`config.mk`:
```
export PLATFORM = ihp-sg13g2
export DESIGN_NAME = tinyqv_lsu
export DESIGN_NICKNAME = d
export VERILOG_FILES = /design/src/rtl/tinyqv_lsu_pkg.sv /design/src/rtl/tinyqv_nibble_sreg.sv /design/src/rtl/tinyqv_lsu.sv
export SDC_FILE = /design/constraint.sdc
export NUM_CORES = 1
export LEC_CHECK = 0
export ABC_AREA = 1
export BUFFER_PORTS_ARGS = -buffer_cell sg13g2_buf_2
export CAP_MARGIN = 20
export CELL_PAD_IN_SITES_DETAIL_PLACEMENT = 0
export CELL_PAD_IN_SITES_GLOBAL_PLACEMENT = 1
export CORE_MARGIN = 25
export CORE_UTILIZATION = 40
export DETAILED_ROUTE_END_ITERATION = 16
export GPL_TIMING_DRIVEN = 0
export PLACE_DENSITY_LB_ADDON = 0.1
export SETUP_SLACK_MARGIN = 0.05
export SYNTH_ARGS = -nofsm -noshare
export SYNTH_HDL_FRONTEND = slang
export SYNTH_SLANG_ARGS = --single-unit
export TNS_END_PERCENT = 50
```
`constraint.sdc`:
```
create_clock -name clk -period 1.23 [get_ports clk]
set_input_delay 0.0615 -clock clk [delete_from_list [all_inputs] [get_ports clk]]
set_output_delay 0.0615 -clock clk [all_outputs]
set_load 0.01 [all_outputs]
```
`src/rtl/tinyqv_lsu_pkg.sv`:
```
// Shared definitions for the TinyQV load/store unit: FSM state encoding and
// memory request size codes.
package tinyqv_lsu_pkg;

  typedef enum logic [2:0] {
    ST_IDLE       = 3'd0,
    ST_STORE_REQ  = 3'd1,
    ST_LOAD_REQ   = 3'd2,
    ST_LOAD_WAIT  = 3'd3,
    ST_LOAD_HOLD  = 3'd4,
    ST_LOAD_DATA  = 3'd5
  } lsu_state_e;

  localparam logic [1:0] SZ_BYTE = 2'b00;
  localparam logic [1:0] SZ_HALF = 2'b01;
  localparam logic [1:0] SZ_WORD = 2'b10;

  // mem_op[2] is the load sign flag; the memory side only sees the size.
  function automatic logic [1:0] op_to_size(input logic [2:0] mem_op);
    casez (mem_op)
      3'b?00:  return SZ_BYTE;
      3'b?01:  return SZ_HALF;
      default: return SZ_WORD;
    endcase
  endfunction

endpackage

```
`src/rtl/tinyqv_nibble_sreg.sv`:
```
// 32-bit shift register fed one nibble per clock, LSB nibble first.
// shifted_o is the word as it will be after the current clock edge.
module tinyqv_nibble_sreg (
  input  logic        clk,
  input  logic [3:0]  nibble_i,
  output logic [31:0] shifted_o
);

  logic [31:0] sreg_q;

  assign shifted_o = {nibble_i, sreg_q[31:4]};

  always_ff @(posedge clk) begin
    sreg_q <= shifted_o;
  end

endmodule

```
`src/rtl/tinyqv_lsu.sv`:
```
// TinyQV load/store unit: turns nibble-serial core accesses into single
// 32-bit memory requests and streams load data back one nibble per clock.
//
// state        | meaning
// ST_IDLE      | no access in flight, accepts address_ready
// ST_STORE_REQ | store request presented, waiting for mem_req_ready
// ST_LOAD_REQ  | load request presented, waiting for mem_req_ready
// ST_LOAD_WAIT | load accepted, waiting for mem_rvalid
// ST_LOAD_HOLD | load data buffered, waiting for counter wrap
// ST_LOAD_DATA | returning buffered data, one nibble per counter step
module tinyqv_lsu
  import tinyqv_lsu_pkg::*;
(
  input  logic        clk,
  input  logic        rstn,
  input  logic [2:0]  counter_i,
  input  logic        address_ready_i,
  input  logic        is_load_i,
  input  logic        is_store_i,
  input  logic [2:0]  mem_op_i,
  input  logic [27:0] addr_in_i,
  input  logic [3:0]  store_nibble_i,
  output logic        load_data_ready_o,
  output logic [3:0]  load_nibble_o,
  output logic        busy_o,
  output logic        mem_req_valid_o,
  output logic        mem_req_write_o,
  output logic [1:0]  mem_req_size_o,
  output logic [27:0] mem_addr_o,
  output logic [31:0] mem_wdata_o,
  input  logic        mem_req_ready_i,
  input  logic        mem_rvalid_i,
  input  logic [31:0] mem_rdata_i
);

  lsu_state_e  state_q, state_d;
  logic [27:0] addr_q, addr_d;
  logic [31:0] wdata_q, wdata_d;
  logic [1:0]  size_q, size_d;
  logic [31:0] rbuf_q, rbuf_d;
  logic [31:0] store_word;
  logic        cnt_last;

  assign cnt_last = (counter_i == 3'd7);

  tinyqv_nibble_sreg u_sreg (
    .clk       (clk),
    .nibble_i  (store_nibble_i),
    .shifted_o (store_word)
  );

  always_ff @(posedge clk) begin
    if (!rstn) begin
      state_q <= ST_IDLE;
    end else begin
      state_q <= state_d;
    end
  end

  // Datapath fields carry no reset; they are only observed once the FSM
  // has loaded them.
  always_ff @(posedge clk) begin
    addr_q  <= addr_d;
    wdata_q <= wdata_d;
    size_q  <= size_d;
    rbuf_q  <= rbuf_d;
  end

  always_comb begin
    state_d = state_q;
    addr_d  = addr_q;
    wdata_d = wdata_q;
    size_d  = size_q;
    rbuf_d  = rbuf_q;
    unique case (state_q)
      ST_IDLE: begin
        if (address_ready_i && (is_store_i || is_load_i)) begin
          addr_d = addr_in_i;
          size_d = op_to_size(mem_op_i);
          if (is_store_i) begin
            wdata_d = store_word;
            state_d = ST_STORE_REQ;
          end else begin
            state_d = ST_LOAD_REQ;
          end
        end
      end
      ST_STORE_REQ: begin
        if (mem_req_ready_i) state_d = ST_IDLE;
      end
      ST_LOAD_REQ: begin
        if (mem_req_ready_i) begin
          if (mem_rvalid_i) begin
            rbuf_d  = mem_rdata_i;
            state_d = cnt_last ? ST_LOAD_DATA : ST_LOAD_HOLD;
          end else begin
            state_d = ST_LOAD_WAIT;
          end
        end
      end
      ST_LOAD_WAIT: begin
        if (mem_rvalid_i) begin
          rbuf_d  = mem_rdata_i;
          state_d = cnt_last ? ST_LOAD_DATA : ST_LOAD_HOLD;
        end
      end
      ST_LOAD_HOLD: begin
        if (cnt_last) state_d = ST_LOAD_DATA;
      end
      ST_LOAD_DATA: begin
        if (cnt_last) state_d = ST_IDLE;
      end
      default: state_d = ST_IDLE;
    endcase
  end

  always_comb begin
    mem_req_valid_o   = 1'b0;
    mem_req_write_o   = 1'b0;
    load_data_ready_o = 1'b0;
    load_nibble_o     = 4'h0;
    busy_o            = (state_q != ST_IDLE);
    case (state_q)
      ST_STORE_REQ: begin
        mem_req_valid_o = 1'b1;
        mem_req_write_o = 1'b1;
      end
      ST_LOAD_REQ: begin
        mem_req_valid_o = 1'b1;
      end
      ST_LOAD_DATA: begin
        load_data_ready_o = 1'b1;
        load_nibble_o     = rbuf_q[{counter_i, 2'b00} +: 4];
      end
      default: ;
    endcase
  end

  assign mem_addr_o     = addr_q;
  assign mem_wdata_o    = wdata_q;
  assign mem_req_size_o = size_q;

endmodule

```
==> summary by stage, run 1 <==
Cells and area
The fraction of layout cells with a size suffix above 1 is 29.52%. The number of nets at the end of the flow is 845. The number of antenna cells inserted is 0.

The growth of design area from synthesis to finish is 57.73%. The fraction of the core area covered by cells at the end of the flow is 64.25%.

Place
The weighted congestion reported at the end of routability-driven placement is 0.5528. Buffers placed on the I/O ports in this run total 145. Summed over all nets, the half-perimeter wirelength after detailed placement is 14430 um.

STA
The final-report hold violation count is 0. Measured against its own limit, the worst slew margin works out to 91.02%. The maximum clock rate is 0.8629 GHz. The max-fanout violation count is 1.

The final-report max-slew violation count is 0. Adding up every negative setup slack in the final design gives 0 ns. Setup repair after global routing could not meet its margin everywhere.

The final clock skew is 0.01224 ns. The number of setup violations in the final report is 0. Dividing the final minimum period by the clock period gives 94.21%. The routed design could run at a clock period as short as 1.159 ns. The pin slew with the least headroom to its limit is 0.2252 ns.

Clock tree
The cell at the root of the clock tree is buf_8. Buffers inserted during clock tree synthesis total 49. The insertion delay to the later sink of the worst-skew pair is 0.37 ns.

The clock sink total is 125. The clock passes through at most 3 buffers. The CTS tree is done. The number of levels the H-tree was split into is 5. Clock-pin slew was measured on the worst setup and hold paths at 0.02 ns.

Pwr
In this run the power density over the cells is 1186 nW/um^2. The worst IR drop on VDD is 9.474 mV. The static leakage is 621.9 nW.

Worst hold path
In this run the worst hold path is classified as input pin to flip-flop.

Detailed routing
After detailed routing, the average wire length per cell comes to 24.65 um. The DRC violation total after the first TritonRoute iteration is 105. The final layout contains routed wiring with a total length of 18960 um.

The average via count per standard cell is 4.593. The pre-antenna-repair detailed-routing pass consisted of 4 iterations. Once detail routing completed, the nets flagged for antenna violations numbered 0. The total vias in the final route is 3532. The total DRC errors in the routed layout is 0.

Floorplan
The die covers 39690 um^2. The I/O pin count is 147. Across the placement rows, the number of tap cells is 0. The initial utilization of the core area, before any placement, comes to 40.74%. The vertical die dimension is 199.2 um. The floorplan has 39 rows.

From left edge to right edge, the die measures 199.2 um. The area of the placeable core is 21870 um^2.

Outcome
The flow ran to the end, but the final reports show violations. The final reports fail on fanout limit.

Worst setup path
The depth of the worst register-to-register path is 9. Traced cell by cell, the critical path runs through inv_2 > nor3_2 > buf_8 > nand2_1 > a21oi_1 > buf_2. The kind of cell with the highest combined delay along the critical path is buffers and inverters. The critical path ends at load_nibble_o[3].

The type of element capturing the critical path is a primary output. The worst-path maximum fanout is 6. The buffering stage count on the worst path with inverters included is 3.

The worst register-to-register path ends at mem_wdata_o[19]$_DFFE_PP_. The critical register-to-register path startpoint is state_q[1]$_SDFFE_PN0P_. The largest stage delay on the critical path is 0.20 ns. The critical path runs through a total of 6 cells. The arrival time at the worst endpoint is 1.10 ns. Setup slack on the worst reg-to-reg path comes out at 0.09 ns.

The kind of critical path is flip-flop to primary output. The type of element launching the critical path is a flip-flop. The critical path required time is 1.17 ns.

The origin of the worst setup path is state_q[0]$_SDFFE_PN0P_. The slowest stage of the critical path is the dfrbpq_2 cell.

Global routing
The first global-routing pass estimated 27830 um of wire. The via count of the first global-routing pass is 3977. The residual overflow from global routing is 0. The initial antenna violation count is 0.

Global routing used 6.412% of the available tracks across all layers. The maximum number of pins on one net before global-route repair is 17.

Yosys
The Yosys warning count is 1. After synthesis, flip-flops and latches occupy 68.75% of the total area. The post-synthesis sequential element count is 125. The cell area that synthesis handed to floorplanning was 8907 um^2. The distinct cell type count of the synthesized netlist is 19. The synthesized instance count is 358. In this run the mean area of a mapped cell was 24.88 um^2. For this run, the leading register cell type out of synthesis is dfrbpq_1.

Job
The count of max-cap constraint violations is 0.
==> cells by family (layout without fill, tap and decap cells) <==
| kind of cell | count (synthesis) | in the layout | synth area share (%) |
|---|---|---|---|
| AO/OA/AOI/OAI | 36 | 36 | 3.787 |
| flip-flops | 125 | 125 | 68.75 |
| other | 1 | 125 | 0.08149 |
| AND/OR/NAND/NOR | 70 | 70 | 6.519 |
| buffers and inverters | 38 | 325 | 2.933 |
| multiplexers | 88 | 88 | 17.93 |
==> repair_timing <==
item	CTS	global route
pin swaps	2	6
endpoints found under the hold margin	73	0
gates resized for setup	13	18
setup buffers	3	7
endpoints found under the setup margin	54	71
hold buffers	67	0
==> where the power goes <==
| part | total, mW | internal [mW] | switching (mW) |
|---|---|---|---|
| Combinational | 3.21 | 1.85 | 1.36 |
| Sequential | 8.12 | 7.63 | 0.494 |
| Clock | 5.34 | 3.85 | 1.49 |
==> synthesized netlist by cell type (2+ instances only) <==
master,number,area (um^2)
a21oi_1,24,217.7
mux2_1,88,1597
nor3_1,2,18.14
a22oi_1,6,65.09
nand2_2,3,32.66
o21ai_1,6,54.43
nand3_1,12,108.9
buf_2,3,27.22
buf_4,3,43.55
nor2_2,2,21.77
inv_1,23,125.2
dfrbpq_1,125,6124
nor2_1,15,108.9
buf_1,8,58.06
nand2b_1,12,108.9
nand2_1,20,145.2
nor2b_1,4,36.29
==> per-stage QoR <==
stage | power (mW) | instances | setup WS, ns | hold slack, ns | cell area (um^2)
finish | 16.67 | 769 | 0.07117 | 0.05417 | 14050
global route | 17.40 | 769 | 0.02388 | 0.09015 | 14050
CTS | 16.77 | 762 | 0.02143 | 0.04972 | 13900
detailed placement | 11.17 | 640 | -0.1514 | 0.1593 | 11220
global placement | 11.07 | 627 | 0.1117 | 0.1579 | 11120
floorplan | 9.740 | 482 | 0.2746 | 0.09373 | 9807
==> placed cells by master (no fill, tap or decap), types with 14 or more instances in the layout <==
| cell | synthesis | layout |
|---|---|---|
| mux2_1 | 88 | 88 |
| buf_16 | 0 | 16 |
| dfrbpq_1 | 125 | 123 |
| buf_8 | 0 | 39 |
| buf_1 | 8 | 20 |
| nand2_1 | 20 | 18 |
| tiehi | 1 | 125 |
| nor2_1 | 15 | 14 |
| inv_1 | 23 | 23 |
| dlygate4sd3_1 | 0 | 67 |
| a21oi_1 | 24 | 23 |
| buf_2 | 3 | 152 |
==> per-layer routing <==
| metal | track usage (%) | wire (um) | vias to the layer above |
|---|---|---|---|
| Metal4 | 0 | 28 | 0 |
| Metal2 | 16.46 | 10800 | 1502 |
| Metal1 | - | - | 2026 |
| Metal3 | 9.911 | 8128 | 4 |
| Metal5 | 0 | 0 | - |
==> flip-flops by register name, summed over array words and instances, names as in the netlist <==
| name | count |
|---|---|
| mem_addr_o | 28 |
| mem_req_size_o | 2 |
| mem_wdata_o | 32 |
| rbuf_q | 32 |
| state_q | 3 |
| u_sreg.sreg_q | 28 |
==> area by class of cell <==
type / count / area, um^2
inverters: 24 / 137.9
fillers: 1017 / 7816
tie cells: 125 / 907.2
repair buffers: 235 / 2662
flip-flops and latches: 125 / 6127
multi-input cells: 194 / 2538
clock inverters: 3 / 16.33
clock buffers: 49 / 1504
plain buffers: 14 / 156.0
==> worst register-to-register path, stage delays in order, from the launching register on <==
cell and delay (ns):
dfrbpq_2 0.20, nor2_2 0.08, nand2_2 0.06, inv_2 0.04
nand2_2 0.09, inv_2 0.06, nand2_2 0.13, buf_8 0.12
buf_1 0.11, mux2_1 0.15
==> worst min-delay path by stage <==
stage                 startpoint                   endpoint  slack [ns]  depth (start not counted)
5_1_grt             counter_i[0]    state_q[0]$_SDFFE_PN0P_        0.09                          5
3_3_place_gp   store_nibble_i[3]  u_sreg.sreg_q[31]$_DFF_P_        0.16                          1
6_report            mem_rvalid_i    state_q[1]$_SDFFE_PN0P_        0.05                          6
4_1_cts             mem_rvalid_i    state_q[1]$_SDFFE_PN0P_        0.05                          6
3_5_place_dp   store_nibble_i[2]  u_sreg.sreg_q[30]$_DFF_P_        0.16                          1
2_1_floorplan  store_nibble_i[0]  u_sreg.sreg_q[28]$_DFF_P_        0.09                          0
Note: power is estimated with default switching activity, not from simulation.
==> run 2, diff against run 1 <==
MAX_ROUTING_LAYER = Metal4   (was default)
RECOVER_POWER = 100   (was default)
SETUP_SLACK_MARGIN = 0.4   (was 0.05)
==> run 2 against run 1 <==
Compared with the run above: the run still ends with fanout limit unresolved; utilization rose by 3.5 points; hold slack better by 0.0033 ns; first-iteration DRC count increased by 55%; cell count rose by 3.4%.
==> summary by stage, run 2 (synthesis results as in run 1) <==
Detailed routing
The total wirelength of the detailed-routed design came to 20040 um (+5.7%). The average via count per standard cell is 4.687 (+2.0%). The length of routed wiring on Metal2 is 11990 um (+11%). The total vias in the final route is 3726 (+5.5%). The detailed-routed wire length on Metal4 is 190 um (+580%). The first-pass iteration count of the detailed router is 4 (unchanged). The average routed wire per standard cell was 25.20 um (+2.2%). The number of nets with antenna violations after detailed routing is 0 (unchanged). The DRC violation total after the first TritonRoute iteration is 163 (+55%). The routed length on Metal3 is 7851 um (-3.4%). The total DRC errors in the routed layout is 0 (unchanged).

Floorplan
The die span in x is 199.2 um (unchanged). The inserted tap cell count is 0 (unchanged). The full die area is 39690 um^2 (unchanged). The I/O pin count is 147 (unchanged). The row count is 39 (unchanged). The vertical die dimension came to 199.2 um (unchanged). The initial cell density of the core is 40.74% (unchanged). The area of the placeable core came to 21870 um^2 (unchanged).

Worst setup path
The kind of critical path is flip-flop to flip-flop. Walking the worst path, the cells encountered are nor2_2 > buf_1 > buf_1 > buf_1 > buf_1 > buf_1 > buf_1 > buf_2 > buf_2 > buf_2 > buf_2 > a22oi_1 > a21oi_1. The worst-path maximum fanout was 4 (-2). The cell type with the highest occurrence count on the critical path is buf_1. The slowest library cell on the worst path is dfrbpq_2.

The largest stage delay on the critical path is 0.20 ns (about the same). The critical path required time is 1.47 ns (+0.30 ns). The type of element capturing the critical path is a flip-flop. In this run the critical register-to-register path is launched from state_q[1]$_SDFFE_PN0P_. The arrival time at the worst endpoint is 1.44 ns (+0.34 ns).

The origin of the worst setup path is state_q[1]$_SDFFE_PN0P_. The type of element launching the critical path is a flip-flop.

Outcome
The final reports fail on fanout limit. The run finished, with violations left.

Global routing
The initial antenna violation count came to 0 (unchanged). The maximum number of pins on one net before global-route repair is 17 (unchanged). The total global routing track utilization was 9.444% (+3.0 points). The via count of the first global-routing pass is 4146 (+4.2%). The residual overflow from global routing is 0 (unchanged). The wire length of the first global-routing pass is 29580 um (+6.3%).

Pwr
The total power is 17.17 mW (+3.0%). The worst IR drop on VDD is 10.85 mV (+14%). The static leakage was 590.0 nW (-5.1%). The power per cell area was 1160 nW/um^2 (-2.3%).

Cells and area
The fraction of layout cells with a size suffix above 1 is 24.78% (-4.7 points). The number of inserted filler cells in the final layout is 973 (-4.3%). The final non-filler cell total is 795 (+3.4%). Leaving out fill and tap cells, the most frequent cell in the layout is tiehi. The library cells used most frequently in the layout, excluding fill and tap cells, are 125 x tiehi, 122 x dfrbpq_1, 91 x buf_2.

The multi-input gate area in the final layout is 2589 um^2 (+2.0%). The number of antenna cells inserted came to 0 (unchanged). The growth of design area from synthesis to finish is 66.25%. The number of nets at the end of the flow is 870 (+3.0%). The final instance area was 14810 um^2 (+5.4%). The storage element area is 6129 um^2 (about the same).

Clock tree
The tree is rooted in a buf_8. The clock sink total is 125 (unchanged). The number of levels the H-tree was split into was 5 (unchanged).

TritonCTS built the clock tree. The number of buffers on the longest clock path is 3 (unchanged). The clock edge transition at the registers on the reported setup and hold paths is 0.02 ns (about the same).

The insertion delay to the later sink of the worst-skew pair is 0.36 ns (about the same). The number of buffers added by the clock tree synthesis step is 49 (unchanged).

STA
Setup repair after global routing could not meet its margin everywhere. The pin slew with the least headroom to its limit is 0.2038 ns (-0.02141 ns). The final clock skew is 0.004060 ns (-0.008179 ns).

The max-fanout violation count is 1 (unchanged). The final-report hold violation count is 0 (unchanged). The maximum clock rate was 0.8365 GHz (-3.1%). The number of setup violations in the final report is 0 (unchanged). The worst max-slew margin expressed relative to the limit was 91.87% (+0.85 points).

The time the worst path needs with I/O delays and setup was 1.195 ns (+0.03662 ns). The final clock period utilization by the worst path is 97.19% (+3.0 points). The total negative slack for setup checks is 0 ns (unchanged).

The final-report max-slew violation count is 0 (unchanged).

Place
The weighted congestion reported at the end of routability-driven placement is 0.6694 (+21%). The number of buffer cells added on primary ports is 145 (unchanged). The number of placed instances with taps included is 640 (unchanged). The final HPWL from detailed placement is 14220 um (-1.5%). The standard cell area after detailed placement is 11290 um^2 (+0.63%).

Worst hold path
The worst hold path belongs to the class input pin to flip-flop. The start point of the worst min-delay path is counter_i[0].

Job
The count of max-cap constraint violations was 0 (unchanged).
run 2: cell types whose count changed in the layout (fill, tap and decap cells not counted), sizes merged:
cell  previous run  this run
buf            231       257
run 2: worst paths after layout:
check | slack [ns] | cells past startpoint | to
hold reg to reg | 0.20 | 0 | u_sreg.sreg_q[11]$_DFF_P_
setup / recovery | 0.03 | 13 | state_q[0]$_SDFFE_PN0P_
setup reg to reg | 0.03 | 13 | state_q[0]$_SDFFE_PN0P_
hold / removal | 0.06 | 5 | state_q[0]$_SDFFE_PN0P_
run 2: area by class of cell:
| type | count | share of cell area, % |
|---|---|---|
| buffer | 14 | 1.863 |
| clock buffer | 50 | 10.21 |
| clock inverter | 3 | 0.1103 |
| inverter | 24 | 0.9803 |
| multi-input combinational | 194 | 17.49 |
| sequential | 125 | 41.39 |
| tie | 125 | 6.127 |
| timing repair buffer | 260 | 21.84 |
run 2: timing repair:
action	in CTS	in global routing
pin swaps	11	11
setup buffers	25	10
resized for setup	36	61
hold buffers	67	0
endpoints found under the setup margin	105	105
hold endpoints to repair	73	0
run 2: stage by stage:
| step | hold WS [ns] | util, % | setup WS (ns) |
|---|---|---|---|
| finish | 0.05751 | 67.72 | 0.03455 |
| global route | 0.05703 | 67.72 | -0.03770 |
| CTS | 0.02547 | 65.53 | 0.07380 |
| detailed placement | 0.1601 | 51.62 | -0.09593 |
| global placement | 0.1586 | 51.19 | 0.1569 |
| floorplan | 0.09373 | - | 0.2806 |
run 2: critical path, delay by kind of cell, from the launching register on:
family / cells / cell delay [ns]
AOI/OAI and AO/OA: 2 / 0.13
DFF: 1 / 0.20
and+or+nand+nor: 1 / 0.07
buffers and inverters: 10 / 0.65
run 2: where the power goes:
group / switching (mW) / internal, mW
sequential: 0.497 / 7.63
clock: 1.50 / 3.86
combinational: 1.50 / 2.18
total: 3.50 / 13.7
run 2: metal layers:
metal	vias up	global-route usage, %	share of wire [%]
Metal1	2076	-	-
Metal2	1606	18.29	60
Metal3	44	9.911	39
Metal4	0	0	0.95
Metal5	-	-	0
